$ cat config.mk
export PLATFORM = asap7
export DESIGN_NAME = stopwatch_time_counter
export DESIGN_NICKNAME = d
export VERILOG_FILES = /design/src/rtl/stopwatch_time_counter.sv
export SDC_FILE = /design/constraint.sdc
export NUM_CORES = 1
export LEC_CHECK = 0
export BUFFER_PORTS_ARGS = -buffer_cell BUFx2_ASAP7_75t_R
export CORE_MARGIN = 1
export CORE_UTILIZATION = 60
export CORNER = BC
export CTS_CLUSTER_DIAMETER = 30
export CTS_CLUSTER_SIZE = 16
export DETAILED_ROUTE_END_ITERATION = 8
export GPL_ROUTABILITY_DRIVEN = 1
export PLACE_DENSITY = 0.82
export SYNTH_ARGS = -nofsm -noshare
export SYNTH_HDL_FRONTEND = slang
export SYNTH_SLANG_ARGS = --single-unit
$ cat constraint.sdc
# times in ps, capacitances in fF
create_clock -name clk -period 390 [get_ports clk]
set_clock_uncertainty 5 [all_clocks]
set_input_delay 58.5 -clock clk [delete_from_list [all_inputs] [get_ports clk]]
set_output_delay 58.5 -clock clk [all_outputs]
set_load 10 [all_outputs]
$ cat src/rtl/stopwatch_time_counter.sv
// Stopwatch timebase: divides clk into a one-second tick and keeps a mm:ss count
// (00:00..59:59) with start/stop, lap-freeze and synchronous clear control.
module stopwatch_time_counter #(
    parameter int unsigned TICK_DIV = 100_000_000,
    parameter int unsigned PRE_W    = 27
) (
    input  logic       clk,
    input  logic       reset_n,
    input  logic       start_stop,
    input  logic       lap,
    input  logic       clear,
    output logic [5:0] seconds,
    output logic [5:0] minutes,
    output logic       running,
    output logic       lap_active,
    output logic       wrap
);

    typedef enum logic [1:0] {
        ST_IDLE    = 2'd0,
        ST_RUNNING = 2'd1,
        ST_PAUSED  = 2'd2
    } state_t;

    localparam logic [PRE_W-1:0] PRE_MAX   = PRE_W'(TICK_DIV - 32'd1);
    localparam logic [PRE_W-1:0] PRE_ZERO  = {PRE_W{1'b0}};
    localparam logic [PRE_W-1:0] PRE_ONE   = PRE_W'(32'd1);
    localparam logic [5:0]       LAST_UNIT = 6'd59;

    state_t           state_q, state_d;
    logic [PRE_W-1:0] pre_q, pre_d;
    logic [5:0]       sec_q, sec_d;
    logic [5:0]       min_q, min_d;
    logic [5:0]       out_sec_q, out_sec_d;
    logic [5:0]       out_min_q, out_min_d;
    logic             running_q, running_d;
    logic             lap_active_q, lap_active_d;
    logic             wrap_q, wrap_d;
    logic             ss_prev_q;
    logic             lap_prev_q;
    logic             start_edge_s;
    logic             lap_edge_s;
    logic             tick_s;

    // Next-state logic: clear dominates, then run/pause control, lap freeze and the tick.
    always_comb begin
        start_edge_s = start_stop & ~ss_prev_q;
        lap_edge_s   = lap & ~lap_prev_q;
        tick_s       = (state_q == ST_RUNNING) && (pre_q == PRE_MAX);
        state_d      = state_q;
        pre_d        = pre_q;
        sec_d        = sec_q;
        min_d        = min_q;
        out_sec_d    = out_sec_q;
        out_min_d    = out_min_q;
        lap_active_d = lap_active_q;
        wrap_d       = 1'b0;

        if (clear) begin
            state_d      = ST_IDLE;
            pre_d        = PRE_ZERO;
            sec_d        = 6'd0;
            min_d        = 6'd0;
            out_sec_d    = 6'd0;
            out_min_d    = 6'd0;
            lap_active_d = 1'b0;
        end else begin
            case (state_q)
                ST_IDLE:    state_d = start_edge_s ? ST_RUNNING : ST_IDLE;
                ST_RUNNING: state_d = start_edge_s ? ST_PAUSED  : ST_RUNNING;
                ST_PAUSED:  state_d = start_edge_s ? ST_RUNNING : ST_PAUSED;
                default:    state_d = ST_IDLE;
            endcase

            // A pause edge freezes the partial second unless it lands on the tick itself.
            if (state_q == ST_RUNNING) begin
                if (tick_s) begin
                    pre_d = PRE_ZERO;
                end else if (!start_edge_s) begin
                    pre_d = pre_q + PRE_ONE;
                end else begin
                    pre_d = pre_q;
                end
            end else if (state_q == ST_IDLE) begin
                pre_d = PRE_ZERO;
            end else begin
                pre_d = pre_q;
            end

            if (tick_s) begin
                if (sec_q == LAST_UNIT) begin
                    sec_d = 6'd0;
                    if (min_q == LAST_UNIT) begin
                        min_d  = 6'd0;
                        wrap_d = 1'b1;
                    end else begin
                        min_d = min_q + 6'd1;
                    end
                end else begin
                    sec_d = sec_q + 6'd1;
                end
            end else begin
                sec_d = sec_q;
                min_d = min_q;
            end

            if (lap_edge_s && (state_q != ST_IDLE)) begin
                lap_active_d = ~lap_active_q;
            end else begin
                lap_active_d = lap_active_q;
            end

            // While frozen the display keeps the pre-tick value; otherwise it tracks live count.
            if (lap_active_d) begin
                out_sec_d = out_sec_q;
                out_min_d = out_min_q;
            end else begin
                out_sec_d = sec_d;
                out_min_d = min_d;
            end
        end

        running_d = (state_d == ST_RUNNING);
    end

    // State and output registers with asynchronous active-low reset.
    always_ff @(posedge clk or negedge reset_n) begin
        if (!reset_n) begin
            state_q      <= ST_IDLE;
            pre_q        <= PRE_ZERO;
            sec_q        <= 6'd0;
            min_q        <= 6'd0;
            out_sec_q    <= 6'd0;
            out_min_q    <= 6'd0;
            running_q    <= 1'b0;
            lap_active_q <= 1'b0;
            wrap_q       <= 1'b0;
            ss_prev_q    <= 1'b0;
            lap_prev_q   <= 1'b0;
        end else begin
            state_q      <= state_d;
            pre_q        <= pre_d;
            sec_q        <= sec_d;
            min_q        <= min_d;
            out_sec_q    <= out_sec_d;
            out_min_q    <= out_min_d;
            running_q    <= running_d;
            lap_active_q <= lap_active_d;
            wrap_q       <= wrap_d;
            ss_prev_q    <= start_stop;
            lap_prev_q   <= lap;
        end
    end

    assign seconds    = out_sec_q;
    assign minutes    = out_min_q;
    assign running    = running_q;
    assign lap_active = lap_active_q;
    assign wrap       = wrap_q;

endmodule
Word-level counts from Yosys, hierarchy flattened
Cells that the tools add are included.
{ "word_totals": {"register_bits": 58, "input_bits": 5, "out_inout_bits": 15, "wordCells": 61} }
{ "op_classes": {"add_sub_neg": 3, "n_eq_ne": 8, "mux": 28, "bitwise": 5, "reduce_logical": 6} }
{ "ops": {"columns": ["operator", "count"], "rows": [
  ["$mux W27", 5],
  ["$mux W6", 11],
  ["$add A27 B1 Y27 const B", 1],
  ["$eq A27 B27 Y1 const B", 1],
  ["$add A6 B1 Y6 const B", 2],
  ["$eq A6 B6 Y1 const B", 2],
  ["$mux W1", 8],
  ["$mux W2", 3],
  ["$pmux W2 S3", 1],
  ["$eq A2 B1 Y1 const B", 2],
  ["$ne A4 B4 Y1 const B", 1],
  ["$not A1 Y1", 3],
  ["$reduce_bool A3 Y1", 1],
  ["$and A1 B1 Y1", 2],
  ["$eq A2 B2 Y1 const B", 1],
  ["$logic_and A1 B1 Y1", 2],
  ["$logic_not A2 Y1", 1],
  ["$ne A2 B2 Y1 const B", 1],
  ["$reduce_and A2 Y1", 1],
  ["$reduce_bool A2 Y1", 1]
]} }

Logic depth before layout (Yosys ltp)
Gate-level depths: netlist (run 1).
{ "depth": {"ltp_word": 7, "depth_mapped": 9, "depth_no_buf": 7} }

Least setup slack after synthesis (run 1)
Ideal clock, no wire load.
{ "synth_path": {"kind": "register to register", "from": "register pre_q[0]", "to": "register pre_q[24]", "setup_ps": 14.7, "t_arrival_ps": 271.6, "t_required_ps": 370.3, "slack_ps": 98.7, "stages_incl_launch_ff": 10, "path_buffers": 2, "period_less_slack_ps": 291.3, "cell_sequence": "DFFASRHQNx1 -> BUFx6f -> OR5x1 -> OR4x2 -> OR4x2 -> NOR2x1 -> AND5x1 -> BUFx3 -> AND3x1 -> OA21x2"} }
{ "synth_via": {"elab_chain_len": 5, "elab_cells_between_ends": 9, "cone_classes": "add/sub (1); eq/ne (2); mux (4); reduce/logical (2)"} }
{ "synth_rtl": {"columns": ["element", "line_no", "rtl"], "rows": [
  ["from (decl)", "31", "logic [PRE_W-1:0] pre_q, pre_d;"],
  ["from (signal assigned)", "142", "pre_q <= pre_d;"],
  ["$add A27 B1 Y27 or $eq A27 B27 Y1 (tied branches)", "80, 49", null],
  ["$mux W27 or $logic_and A1 B1 Y1 (tied branches)", "79, 49", null],
  ["$mux W27", "77", "if (tick_s) begin"],
  ["$mux W27", "76", "if (state_q == ST_RUNNING) begin"],
  ["$mux W27", "59", "if (clear) begin"]
]} }
Several ways; a longest one is shown, not always the timed one. The select of a mux whose other input is x is not followed.
A chain may end at the register's enable or synchronous reset.

Worst setup path after layout (run 1)
{ "layout_path": {"from": "register pre_q[0]", "to": "register pre_q[20]"} }
Same word-level chain as after synthesis.

==> flow_results.xml, run 1 <==
<?xml version="1.0" encoding="UTF-8"?>
<metrics>
  <group name="layout">
    <metric name="antennaDiodeCount" unit="">0</metric>
    <metric name="drive_above_1_share" unit="">0.247</metric>
    <metric name="utilization" unit="">0.705</metric>
    <metric name="final_cell_mix" unit="">DFFASRHQNx1_ASAP7_75t_R (57), TIEHIx1_ASAP7_75t_R (57), INVx1_ASAP7_75t_R (34)</metric>
    <metric name="layout-area-overhead-vs-synth" unit="%">14.3</metric>
    <metric name="final_nets" unit="">369</metric>
    <metric name="final_cell_area" unit="µm²">50.4</metric>
  </group>
  <group name="global_routing">
    <metric name="grt_first_pass_wirelength" unit="µm">1240</metric>
    <metric name="globalRouteOverflowTotal" unit="">0</metric>
    <metric name="grt_start_max_net_pins" unit="">58</metric>
    <metric name="grt_util_overall" unit="">0.0860</metric>
    <metric name="first_global_vias" unit="">2728</metric>
  </group>
  <group name="flow_run">
    <metric name="drv_cap" unit="">0</metric>
  </group>
  <group name="worst_setup_path">
    <metric name="startpoint" unit="">pre_q[0]$_DFFE_PN0P_</metric>
    <metric name="reg2reg_end" unit="">pre_q[20]$_DFFE_PN0P_</metric>
    <metric name="cp.required" unit="ps">416</metric>
    <metric name="path_class" unit="">flop to flop</metric>
    <metric name="crit_path_end" unit="">pre_q[20]$_DFFE_PN0P_</metric>
    <metric name="worst-r2r-cell-count" unit="">7</metric>
    <metric name="crit_fanout" unit="">11</metric>
    <metric name="worst-endpoint-arrival" unit="ps">346</metric>
    <metric name="minimum_setup_slack_among_reg_to_reg_paths" unit="ps">70</metric>
    <metric name="reg2reg_from" unit="">pre_q[0]$_DFFE_PN0P_</metric>
    <metric name="cp-start-kind" unit="">flop</metric>
    <metric name="setup.worst_path.end_class" unit="">flop</metric>
  </group>
  <group name="timing">
    <metric name="setup-violations-final" unit="">0</metric>
    <metric name="max-slew-margin-rel" unit="">0.393</metric>
    <metric name="rsz0062_at_grt" unit="">false</metric>
    <metric name="final_hold_violation_count" unit="">0</metric>
    <metric name="fmax" unit="MHz">3130</metric>
    <metric name="layout_min_cycle_time" unit="ps">320</metric>
    <metric name="finalHoldWorstSlack" unit="ps">5.40</metric>
    <metric name="setup_total_neg_slack" unit="ps">0</metric>
    <metric name="final_min_period_over_clock_period" unit="">0.820</metric>
    <metric name="final_number_of_max_transition_violations" unit="">0</metric>
    <metric name="worst-slew-pin-transition" unit="ps">194</metric>
  </group>
  <group name="synth">
    <metric name="postSynth.asyncResetShare" unit="">1.00</metric>
    <metric name="postSynthRegisterBits" unit="">57</metric>
    <metric name="netlist.top_cell.by_area" unit="">DFFASRHQNx1_ASAP7_75t_R</metric>
    <metric name="post-synth-top-area-fraction" unit="">0.490</metric>
    <metric name="synth_area_leaders" unit="">DFFASRHQNx1_ASAP7_75t_R (49%), AND3x1_ASAP7_75t_R (4.6%), OR3x1_ASAP7_75t_R (3.6%), INVx1_ASAP7_75t_R (3.4%), NOR2x1_ASAP7_75t_R (2.8%)</metric>
    <metric name="synthesis.area_per_instance" unit="µm²">0.152</metric>
    <metric name="ys_types" unit="">35</metric>
    <metric name="seq_area_frac_synth" unit="">0.490</metric>
    <metric name="warnings_from_yosys" unit="">1</metric>
    <metric name="synthCells" unit="">290</metric>
    <metric name="syn_area" unit="µm²">44.1</metric>
    <metric name="dominantRegCellSynth" unit="">DFFASRHQNx1_ASAP7_75t_R</metric>
  </group>
  <group name="clock_tree">
    <metric name="worst_skew_pair.late_latency" unit="ps">45</metric>
    <metric name="number_of_buffers_added_for_setup_after_cts" unit="">0</metric>
    <metric name="path_clk_slew" unit="ps">23</metric>
    <metric name="cts-root-buf" unit="">BUFx2_ASAP7_75t_R</metric>
    <metric name="tritoncts_num_sinks" unit="">57</metric>
    <metric name="cts.repair.resized" unit="">0</metric>
    <metric name="cts_hold_buffers" unit="">0</metric>
    <metric name="cts-htree-levels" unit="">3</metric>
    <metric name="cts_tree" unit="">done</metric>
    <metric name="number_of_buffers_created_by_cts" unit="">9</metric>
    <metric name="number_of_buffers_on_the_longest_clock_path" unit="">2</metric>
  </group>
  <group name="die">
    <metric name="design.core.area" unit="µm²">71.4</metric>
    <metric name="i_o_pins" unit="">20</metric>
    <metric name="rows" unit="">31</metric>
    <metric name="die_x" unit="µm">10.6</metric>
    <metric name="starting_density_of_the_core" unit="">0.617</metric>
    <metric name="die-area" unit="µm²">112</metric>
    <metric name="chipHeight" unit="µm">10.6</metric>
  </group>
  <group name="route">
    <metric name="detail_route.vias_per_cell" unit="">6.80</metric>
    <metric name="drt_iter0_markers" unit="">55</metric>
    <metric name="number_of_nets_with_antenna_violations_after_routing" unit="">0</metric>
    <metric name="postRouteWirelength" unit="µm">731</metric>
    <metric name="via_count" unit="">2932</metric>
    <metric name="detail_route.drc_violations" unit="">0</metric>
    <metric name="dr.pass1.iters" unit="">4</metric>
    <metric name="drt-wirelength-per-cell" unit="µm">1.70</metric>
  </group>
  <group name="placed_design">
    <metric name="numPortBuffers" unit="">19</metric>
    <metric name="place_congestion" unit="">0.542</metric>
    <metric name="post_dp_cell_area" unit="µm²">48.7</metric>
    <metric name="detailed_place_hpwl" unit="µm">524</metric>
  </group>
  <group name="pwr">
    <metric name="leakage" unit="nW">22.3</metric>
    <metric name="power_density_relative_to_cell_area" unit="mW/mm²">6310</metric>
    <metric name="irDropWorstVdd" unit="mV">2.10</metric>
    <metric name="power.total" unit="mW">0.318</metric>
  </group>
  <group name="run_status">
    <metric name="status" unit="">finished clean</metric>
  </group>
  <group name="worst_hold_path">
    <metric name="hp-class" unit="">input port to flop</metric>
  </group>
</metrics>
stage by stage:
stage          cells  setup slack [ps]
4_1_cts          431              71.0
3_5_place_dp     415              76.1
2_1_floorplan    346              98.7
5_1_grt          431              62.3
6_report         431              70.0
3_3_place_gp     415              79.0
worst max-delay path, cell delays in order (launching register included):
cell	delay, ps
DFFASRHQNx1_ASAP7_75t_R	61
OR5x1_ASAP7_75t_R	46
OR4x2_ASAP7_75t_R	38
OR4x2_ASAP7_75t_R	40
NOR2x1_ASAP7_75t_R	9
AND5x1_ASAP7_75t_R	59
XNOR2x2_ASAP7_75t_R	32
AND2x2_ASAP7_75t_R	14
worst min path at each step:
stage,slack (ps),end,start,cells after the start
finish,5,lap_prev_q$_DFF_PN0_,lap,1
global route,2,lap_prev_q$_DFF_PN0_,lap,1
CTS,5,lap_prev_q$_DFF_PN0_,lap,1
detailed placement,34,seconds[0]$_DFFE_PN0P_,seconds[0]$_DFFE_PN0P_,1
global placement,33,seconds[0]$_DFFE_PN0P_,seconds[0]$_DFFE_PN0P_,1
floorplan,32,minutes[1]$_DFFE_PN0P_,minutes[1]$_DFFE_PN0P_,1
area by class of cell:
class	count	area, µm²
inverters	34	1.49
flip-flops and latches	57	21.6
clock inverters	3	0.248
clock buffers	13	1.37
multi-input cells	186	20.0
repair buffers	19	1.39
well taps	62	1.81
fillers	389	21.1
tie cells	57	2.49
state kept, by name (all words and copies together), names as in the netlist:
| name | cells |
|---|---|
| lap_active | 1 |
| lap_prev_q | 1 |
| min_q | 6 |
| minutes | 6 |
| pre_q | 27 |
| sec_q | 6 |
| seconds | 6 |
| ss_prev_q | 1 |
| state_q | 2 |
| wrap | 1 |
logic make-up after synthesis:
| group | after synthesis | synth area share |
|---|---|---|
| and+or+nand+nor | 115 | 0.250 |
| AOI/OAI and AO/OA | 57 | 0.152 |
| xor gates and xnor gates | 14 | 0.0510 |
| DFF | 57 | 0.490 |
| buffers and inverters | 46 | 0.0556 |
| other | 1 | 0.000993 |
routing by layer:
| metal | vias up | part of all wire | wire length (µm) | track usage |
|---|---|---|---|---|
| M6 | 0 | 0 | 0 | 0 |
| M1 | 1104 | - | - | - |
| M7 | - | 0 | 0 | 0 |
| M5 | 0 | 0.023 | 17 | 0.0255 |
| M2 | 1663 | 0.34 | 249 | 0.187 |
| M3 | 146 | 0.54 | 398 | 0.181 |
| M4 | 19 | 0.090 | 66 | 0.0256 |
cell usage after synthesis (7+ instances only):
cell type                number
AND2x2_ASAP7_75t_R           10
AND3x1_ASAP7_75t_R           23
AND4x1_ASAP7_75t_R            7
AO21x1_ASAP7_75t_R           10
AOI21x1_ASAP7_75t_R           9
BUFx2_ASAP7_75t_R            10
DFFASRHQNx1_ASAP7_75t_R      57
INVx1_ASAP7_75t_R            34
NAND2x1_ASAP7_75t_R          12
NOR2x1_ASAP7_75t_R           14
OA21x2_ASAP7_75t_R           10
OAI21x1_ASAP7_75t_R           8
OR2x2_ASAP7_75t_R             7
OR3x1_ASAP7_75t_R            18
OR5x1_ASAP7_75t_R             9
XNOR2x2_ASAP7_75t_R           7
XOR2x2_ASAP7_75t_R            7
power breakdown:
part | internal (mW) | switching, mW
sequential | 0.121 | 0.00165
clock | 0.0840 | 0.0846
combinational | 0.00532 | 0.0209
No activity file was read; power rests on OpenSTA's default activity.
==> run 2, diff against run 1 <==
ABC_AREA = 1   (was unset)
CORE_UTILIZATION = 56   (was 60)
PLACE_DENSITY = 0.8   (was 0.82)
clock period = 290 ps   (was 390 ps; I/O delays follow)
==> run 2 against run 1 <==
Flip-flop and latch count did not move. Sequential power grew 48%. Synthesized cell count up 57%. First-iteration DRC count down 13%. Global-route usage shrank 0.42 points. Worst hold slack gained 9.7 ps. Clock power increased by 30%. Count of clock-buffer cells in the layout down 1. Die area grew 34%. Critical endpoint is now pre_q[11]$_DFFE_PN0P_. Largest power group unchanged. Highest routed layer unchanged.
==> flow_results.xml, run 2 <==
<?xml version="1.0" encoding="UTF-8"?>
<metrics>
  <group name="die">
    <metric name="chipHeight" unit="µm">12.2</metric>
    <metric name="rows" unit="">37</metric>
    <metric name="i_o_pins" unit="">20</metric>
    <metric name="die-area" unit="µm²">149</metric>
    <metric name="design.core.area" unit="µm²">101</metric>
    <metric name="die_x" unit="µm">12.2</metric>
    <metric name="starting_density_of_the_core" unit="">0.577</metric>
  </group>
  <group name="layout">
    <metric name="final-seq-area" unit="µm²">21.6</metric>
    <metric name="final_nets" unit="">545</metric>
    <metric name="antennaDiodeCount" unit="">0</metric>
    <metric name="final_cell_mix" unit="">NOR2x1_ASAP7_75t_R (81), NAND2x1_ASAP7_75t_R (76), INVx1_ASAP7_75t_R (64)</metric>
    <metric name="largest_register_ffs" unit="">27</metric>
    <metric name="drive_above_1_share" unit="">0.182</metric>
    <metric name="layout.cells.most_common" unit="">NOR2x1_ASAP7_75t_R</metric>
    <metric name="total_area_of_multi_input_combinational_cells" unit="µm²">32.0</metric>
    <metric name="layout-area-overhead-vs-synth" unit="%">12.1</metric>
    <metric name="finished_layout_cells" unit="">619</metric>
    <metric name="regMostFlops" unit="">pre_q</metric>
    <metric name="final.fill_count" unit="">527</metric>
    <metric name="final_cell_area" unit="µm²">65.7</metric>
  </group>
  <group name="synth">
    <metric name="post-synth-top-area-fraction" unit="">0.369</metric>
    <metric name="synth_compound_gate_area_share" unit="">0.154</metric>
    <metric name="synthesis.area_per_instance" unit="µm²">0.129</metric>
    <metric name="post_synthesis_share_of_cell_area_spent_on_full_adders_half_adders_and_majority_gates" unit="">0</metric>
    <metric name="synthCells" unit="">455</metric>
    <metric name="synth-xor-area-share" unit="">0.0438</metric>
    <metric name="postSynth.asyncResetShare" unit="">1.00</metric>
    <metric name="dominantRegCellSynth" unit="">DFFASRHQNx1_ASAP7_75t_R</metric>
    <metric name="synthMostInstantiatedCell" unit="">NOR2x1_ASAP7_75t_R</metric>
    <metric name="seq_area_frac_synth" unit="">0.369</metric>
    <metric name="synth_commonest_cells" unit="">NOR2x1_ASAP7_75t_R (81), NAND2x1_ASAP7_75t_R (76), INVx1_ASAP7_75t_R (64)</metric>
    <metric name="synth_comb_area_leader" unit="">simple AND/OR/NAND/NOR gates</metric>
    <metric name="yosys.area_share.simple" unit="">0.348</metric>
    <metric name="ys_types" unit="">29</metric>
    <metric name="warnings_from_yosys" unit="">1</metric>
    <metric name="postSynthRegisterBits" unit="">57</metric>
    <metric name="netlist.top_cell.by_area" unit="">DFFASRHQNx1_ASAP7_75t_R</metric>
    <metric name="syn_area" unit="µm²">58.6</metric>
    <metric name="synth_area_leaders" unit="">DFFASRHQNx1_ASAP7_75t_R (37%), NOR2x1_ASAP7_75t_R (12%), NAND2x1_ASAP7_75t_R (11%), OAI21x1_ASAP7_75t_R (8.0%), AOI21x1_ASAP7_75t_R (5.2%)</metric>
  </group>
  <group name="worst_setup_path">
    <metric name="crit_fanout" unit="">21</metric>
    <metric name="cpPeakStageDelay" unit="ps">60</metric>
    <metric name="timing.critical_path.cells" unit="">NOR2x2 &gt; INVx2 &gt; NOR2x1 &gt; NAND2x1 &gt; NOR2x2 &gt; NAND2x2 &gt; AOI21x1 &gt; NOR2x2 &gt; BUFx3 &gt; NAND2x1 &gt; OAI21x1</metric>
    <metric name="reg2reg_from" unit="">pre_q[14]$_DFFE_PN0P_</metric>
    <metric name="cp-start-kind" unit="">flop</metric>
    <metric name="worst-endpoint-arrival" unit="ps">296</metric>
    <metric name="path_class" unit="">flop to flop</metric>
    <metric name="cp.required" unit="ps">317</metric>
    <metric name="critPathMostFrequentCell" unit="">NOR2x2_ASAP7_75t_R</metric>
    <metric name="setup.worst_path.end_class" unit="">flop</metric>
    <metric name="worst_path_cell_with_the_longest_stage_delay" unit="">DFFASRHQNx1_ASAP7_75t_R</metric>
    <metric name="startpoint" unit="">pre_q[14]$_DFFE_PN0P_</metric>
  </group>
  <group name="global_routing">
    <metric name="globalRouteOverflowTotal" unit="">0</metric>
    <metric name="grt_first_pass_wirelength" unit="µm">1620</metric>
    <metric name="first_global_vias" unit="">3601</metric>
    <metric name="grt_util_overall" unit="">0.0818</metric>
    <metric name="grt_start_max_net_pins" unit="">58</metric>
  </group>
  <group name="clock_tree">
    <metric name="worst_skew_pair.late_latency" unit="ps">46</metric>
    <metric name="cts_tree" unit="">done</metric>
    <metric name="number_of_buffers_on_the_longest_clock_path" unit="">2</metric>
    <metric name="cts-htree-levels" unit="">3</metric>
    <metric name="path_clk_slew" unit="ps">24</metric>
    <metric name="number_of_buffers_created_by_cts" unit="">9</metric>
    <metric name="cts-root-buf" unit="">BUFx2_ASAP7_75t_R</metric>
    <metric name="tritoncts_num_sinks" unit="">57</metric>
  </group>
  <group name="placed_design">
    <metric name="numPlacedInstances" unit="">599</metric>
    <metric name="detailed_place_hpwl" unit="µm">703</metric>
    <metric name="numPortBuffers" unit="">19</metric>
    <metric name="place_worst_setup_slack" unit="ps">29.5</metric>
    <metric name="post_dp_cell_area" unit="µm²">63.8</metric>
    <metric name="place_congestion" unit="">0.567</metric>
  </group>
  <group name="timing">
    <metric name="final_number_of_max_transition_violations" unit="">0</metric>
    <metric name="rsz0062_at_grt" unit="">false</metric>
    <metric name="setup_total_neg_slack" unit="ps">0</metric>
    <metric name="layout_min_cycle_time" unit="ps">269</metric>
    <metric name="final_min_period_over_clock_period" unit="">0.926</metric>
    <metric name="worst-slew-pin-transition" unit="ps">189</metric>
    <metric name="setup_ws" unit="ps">21.5</metric>
    <metric name="finalHoldWorstSlack" unit="ps">15.1</metric>
    <metric name="setup-violations-final" unit="">0</metric>
    <metric name="max-slew-margin-rel" unit="">0.410</metric>
    <metric name="final_hold_violation_count" unit="">0</metric>
    <metric name="fmax" unit="MHz">3720</metric>
  </group>
  <group name="run_status">
    <metric name="status" unit="">finished clean</metric>
  </group>
  <group name="worst_hold_path">
    <metric name="worstHoldStart" unit="">lap</metric>
    <metric name="hp-class" unit="">input port to flop</metric>
  </group>
  <group name="pwr">
    <metric name="irDropWorstVdd" unit="mV">4.18</metric>
    <metric name="leakage" unit="nW">31.5</metric>
    <metric name="power_density_relative_to_cell_area" unit="mW/mm²">7300</metric>
  </group>
  <group name="route">
    <metric name="postRouteWirelength" unit="µm">940</metric>
    <metric name="detail_route.vias_per_cell" unit="">6.11</metric>
    <metric name="detail_route.drc_violations" unit="">0</metric>
    <metric name="number_of_nets_with_antenna_violations_after_routing" unit="">0</metric>
    <metric name="drt-wirelength-per-cell" unit="µm">1.52</metric>
    <metric name="dr.pass1.iters" unit="">4</metric>
    <metric name="drt_iter0_markers" unit="">48</metric>
    <metric name="via_count" unit="">3781</metric>
  </group>
  <group name="flow_run">
    <metric name="drv_cap" unit="">0</metric>
  </group>
</metrics>
==> run 2: changes by cell type in the layout (fill, tap and decap cells not counted), sizes merged, moves of 13 or more <==
cell | previous run | this run
AOI21 | 9 | 26
BUF | 32 | 45
INV | 37 | 76
NAND2 | 12 | 78
NOR2 | 14 | 86
OAI21 | 8 | 40
OR3 | 22 | 1
==> run 2: worst max-delay path: cells and delay by family, from the launching register on <==
family / cells / cell delay [ps]
and+or+nand+nor: 7 / 103
DFF: 1 / 60
buffers and inverters: 2 / 49
AOI/OAI and AO/OA: 2 / 27
==> run 2: per-stage QoR <==
stage | utilization | total power [mW]
2_1_floorplan | - | 0.252
3_3_place_gp | 0.629 | 0.265
3_5_place_dp | 0.629 | 0.265
4_1_cts | 0.646 | 0.482
5_1_grt | 0.647 | 0.498
6_report | 0.647 | 0.480
==> run 2: path summary, 6_finish.rpt <==
| path | to | slack [ps] | cells past startpoint |
|---|---|---|---|
| max | pre_q[11]$_DFFE_PN0P_ | 21 | 11 |
| min | lap_prev_q$_DFF_PN0_ | 15 | 3 |
| max reg2reg | pre_q[11]$_DFFE_PN0P_ | 21 | 11 |
| min reg2reg | pre_q[5]$_DFFE_PN0P_ | 39 | 1 |
| max in group asynchronous | pre_q[15]$_DFFE_PN0P_ | 214 | 1 |
| min in group asynchronous | seconds[1]$_DFFE_PN0P_ | 30 | 1 |
==> run 2: cells by family after synthesis <==
group	Yosys count
AND/OR/NAND/NOR	214
buffers and inverters	87
AO/OA/AOI/OAI	80
flip-flops	57
XOR/XNOR	16
other	1
==> run 2: routing by layer <==
metal | part of all wire | routed length [µm] | vias to the layer above | track usage
M1 | - | - | 1517 | -
M2 | 0.37 | 347 | 2091 | 0.178
M3 | 0.54 | 505 | 149 | 0.176
M4 | 0.069 | 65 | 24 | 0.0168
M5 | 0.023 | 22 | 0 | 0.0271
M6 | 0 | 0 | 0 | 0
M7 | 0 | 0 | - | 0
==> run 2: layout make-up <==
class,count,area share
clock buffer,12,0.0189
clock inverter,4,0.00444
inverter,72,0.0502
multi-input combinational,310,0.487
sequential,57,0.329
tap,74,0.0329
tie,57,0.0380
timing repair buffer,33,0.0398
==> run 2: power by group <==
part / internal [mW] / leakage (nW) / switching, mW / total, mW
Combinational: 0.0197 / 24.6 / 0.0588 / 0.0785
Sequential: 0.176 / 5.75 / 0.00561 / 0.182
Clock: 0.102 / 1.12 / 0.117 / 0.219
Total: 0.298 / 31.5 / 0.181 / 0.480
==> run 2: what timing repair did <==
item / in CTS / in global routing
setup buffers: 0 / 0
resized for setup: 0 / 0
endpoints found under the hold margin: 2 / 2
setup endpoints to repair: 0 / 0
hold buffers: 2 / 2
==> run 3, diff against run 2 <==
ABC_AREA = unset   (was 1)
CORE_UTILIZATION = 55   (was 56)
PLACE_DENSITY = 0.79   (was 0.8)
SLEW_MARGIN = 20   (was unset)
==> run 3 against run 2 <==
Total power is 9.4% lower. Register-to-register slack got worse by 16 ps. Global-route usage is essentially flat. Worst setup slack got worse by 16 ps. Count of clock-buffer cells in the layout up 1. Routed wire length is 19% lower. Highest routed layer unchanged. Largest cell class is now flip-flops and latches. Final cell count is 27% lower. Critical endpoint is now pre_q[20]$_DFFE_PN0P_. Worst hold slack worse by 11 ps. Die area fell by 20%. Flip-flop and latch count is the same. Core utilization grew 3.0 points. Critical path type unchanged.
==> flow_results.xml, run 3 (same netlist as run 1, synthesis figures left out) <==
<?xml version="1.0" encoding="UTF-8"?>
<metrics>
  <group name="die">
    <metric name="i_o_pins" unit="">20</metric>
    <metric name="die_x" unit="µm">11.0</metric>
    <metric name="design.core.area" unit="µm²">77.0</metric>
    <metric name="chipHeight" unit="µm">11.0</metric>
    <metric name="starting_density_of_the_core" unit="">0.572</metric>
    <metric name="die-area" unit="µm²">120</metric>
    <metric name="rows" unit="">32</metric>
  </group>
  <group name="global_routing">
    <metric name="grtUsagem3" unit="">0.166</metric>
    <metric name="grt_util_overall" unit="">0.0814</metric>
    <metric name="grt_start_max_net_pins" unit="">58</metric>
    <metric name="globalRouteOverflowTotal" unit="">0</metric>
    <metric name="groute.layer.m4.usage" unit="">0.0196</metric>
    <metric name="first_global_vias" unit="">2742</metric>
    <metric name="grt_first_pass_wirelength" unit="µm">1270</metric>
    <metric name="grt.m2_usage" unit="">0.183</metric>
    <metric name="busiest_layer" unit="">M2</metric>
  </group>
  <group name="placed_design">
    <metric name="place_congestion" unit="">0.540</metric>
    <metric name="place_worst_setup_slack" unit="ps">11.6</metric>
    <metric name="detailed_place_hpwl" unit="µm">552</metric>
    <metric name="post_dp_cell_area" unit="µm²">50.3</metric>
    <metric name="numPortBuffers" unit="">19</metric>
  </group>
  <group name="pwr">
    <metric name="irDropWorstVdd" unit="mV">2.78</metric>
    <metric name="leakage" unit="nW">24.7</metric>
    <metric name="power_density_relative_to_cell_area" unit="mW/mm²">8330</metric>
  </group>
  <group name="route">
    <metric name="detail_route.drc_violations" unit="">0</metric>
    <metric name="postRouteWirelength" unit="µm">759</metric>
    <metric name="drt-wirelength-per-cell" unit="µm">1.68</metric>
    <metric name="detail_route.vias_per_cell" unit="">6.68</metric>
    <metric name="drt_iter0_markers" unit="">81</metric>
    <metric name="dr.pass1.iters" unit="">3</metric>
    <metric name="number_of_nets_with_antenna_violations_after_routing" unit="">0</metric>
    <metric name="via_count" unit="">3027</metric>
  </group>
  <group name="worst_setup_path">
    <metric name="cp.required" unit="ps">318</metric>
    <metric name="worst-endpoint-arrival" unit="ps">312</metric>
    <metric name="path_class" unit="">flop to flop</metric>
    <metric name="crit_fanout" unit="">11</metric>
    <metric name="cp-start-kind" unit="">flop</metric>
    <metric name="setup.worst_path.end_class" unit="">flop</metric>
    <metric name="minimum_setup_slack_among_reg_to_reg_paths" unit="ps">6</metric>
  </group>
  <group name="layout">
    <metric name="final_nets" unit="">389</metric>
    <metric name="layout-area-overhead-vs-synth" unit="%">18.3</metric>
    <metric name="regMostFlops" unit="">pre_q</metric>
    <metric name="final_cell_mix" unit="">DFFASRHQNx1_ASAP7_75t_R (57), TIEHIx1_ASAP7_75t_R (57), INVx1_ASAP7_75t_R (34)</metric>
    <metric name="final_cell_area" unit="µm²">52.1</metric>
    <metric name="antennaDiodeCount" unit="">0</metric>
    <metric name="drive_above_1_share" unit="">0.285</metric>
    <metric name="utilization" unit="">0.677</metric>
    <metric name="largest_register_ffs" unit="">27</metric>
  </group>
  <group name="timing">
    <metric name="final_min_period_over_clock_period" unit="">0.980</metric>
    <metric name="final_hold_violation_count" unit="">0</metric>
    <metric name="setup_ws" unit="ps">5.72</metric>
    <metric name="rsz0062_at_grt" unit="">false</metric>
    <metric name="setup_total_neg_slack" unit="ps">0</metric>
    <metric name="fmax" unit="MHz">3520</metric>
    <metric name="worst-slew-pin-transition" unit="ps">189</metric>
    <metric name="max-slew-margin-rel" unit="">0.409</metric>
    <metric name="layout_min_cycle_time" unit="ps">284</metric>
    <metric name="final_number_of_max_transition_violations" unit="">0</metric>
    <metric name="setup-violations-final" unit="">0</metric>
  </group>
  <group name="clock_tree">
    <metric name="number_of_buffers_on_the_longest_clock_path" unit="">2</metric>
    <metric name="tritoncts_num_sinks" unit="">57</metric>
    <metric name="cts-root-buf" unit="">BUFx2_ASAP7_75t_R</metric>
    <metric name="worst_skew_pair.late_latency" unit="ps">46</metric>
    <metric name="number_of_buffers_created_by_cts" unit="">9</metric>
    <metric name="cts-htree-levels" unit="">3</metric>
    <metric name="path_clk_slew" unit="ps">23</metric>
    <metric name="cts_tree" unit="">done</metric>
    <metric name="number_of_buffers_added_for_setup_after_cts" unit="">0</metric>
  </group>
  <group name="run_status">
    <metric name="status" unit="">finished clean</metric>
  </group>
  <group name="flow_run">
    <metric name="drv_cap" unit="">0</metric>
  </group>
  <group name="worst_hold_path">
    <metric name="hp-class" unit="">input port to flop</metric>
  </group>
</metrics>
run 3: cell count changes in the layout (fill, tap and decap cells not counted), moves of 8 or more:
cell,before,now
NOR2x1_ASAP7_75t_R,81,14
NAND2x1_ASAP7_75t_R,76,12
OAI21x1_ASAP7_75t_R,40,8
INVx1_ASAP7_75t_R,64,34
AOI21x1_ASAP7_75t_R,26,9
OR3x1_ASAP7_75t_R,1,18
NAND3x1_ASAP7_75t_R,12,1
OR5x1_ASAP7_75t_R,0,9
AND3x1_ASAP7_75t_R,15,23
BUFx3_ASAP7_75t_R,9,17
OA21x2_ASAP7_75t_R,2,10
run 3: what timing repair did:
item,4_1_cts,5_1_grt
endpoints found under the setup margin,0,0
resized for setup,0,0
endpoints found under the hold margin,2,1
hold buffers,2,1
run 3: where the power goes:
group          internal (mW)  total, mW  switching (mW)
Sequential             0.163      0.164        0.000955
Clock                  0.114      0.231           0.117
Combinational        0.00958     0.0397          0.0301
Total                  0.286      0.434           0.148
run 3: stage by stage:
step                      hold WS (ps)  power (mW)  cells
after floorplan                   21.6       0.198    346
after global placement            33.2       0.208    434
after detailed placement          33.8       0.208    434
after CTS                         1.75       0.435    452
after global routing              1.79       0.448    453
final                             4.49       0.434    453
run 3: final timing paths:
kind / cells after the start / end / from
worst max register to register: 8 / pre_q[20]$_DFFE_PN0P_ / pre_q[4]$_DFFE_PN0P_
min in group asynchronous: 1 / minutes[3]$_DFFE_PN0P_ / reset_n
worst min-delay path: 2 / ss_prev_q$_DFF_PN0_ / start_stop
worst max-delay path: 8 / pre_q[20]$_DFFE_PN0P_ / pre_q[4]$_DFFE_PN0P_
max in group asynchronous: 1 / pre_q[15]$_DFFE_PN0P_ / reset_n
worst min register to register: 1 / minutes[1]$_DFFE_PN0P_ / minutes[1]$_DFFE_PN0P_
run 3: final cells by class:
class / instances / area [µm²]
Tap cell: 64 / 1.87
Clock inverter: 3 / 0.248
Sequential cell: 57 / 21.6
Tie cell: 57 / 2.49
Multi-Input combinational cell: 186 / 20.0
Timing Repair Buffer: 39 / 3.09
Clock buffer: 13 / 1.37
Fill cell: 433 / 24.9
Inverter: 34 / 1.49
run 3: critical path, cell delays in order (launching register included):
cell and delay (ps):
DFFASRHQNx1_ASAP7_75t_R 49, OR5x1_ASAP7_75t_R 38, OR4x2_ASAP7_75t_R 36, OR4x2_ASAP7_75t_R 40, NOR2x1_ASAP7_75t_R 9, AND5x1_ASAP7_75t_R 30, BUFx3_ASAP7_75t_R 22, XNOR2x2_ASAP7_75t_R 24
AND2x2_ASAP7_75t_R 14
run 3: per-layer routing:
metal | part of all wire | up-vias | wire (µm)
M6 | 0 | 0 | 0
M5 | 0.022 | 0 | 17
M2 | 0.38 | 1696 | 286
M7 | 0 | - | 0
M1 | - | 1144 | -
M4 | 0.079 | 23 | 60
M3 | 0.52 | 164 | 395
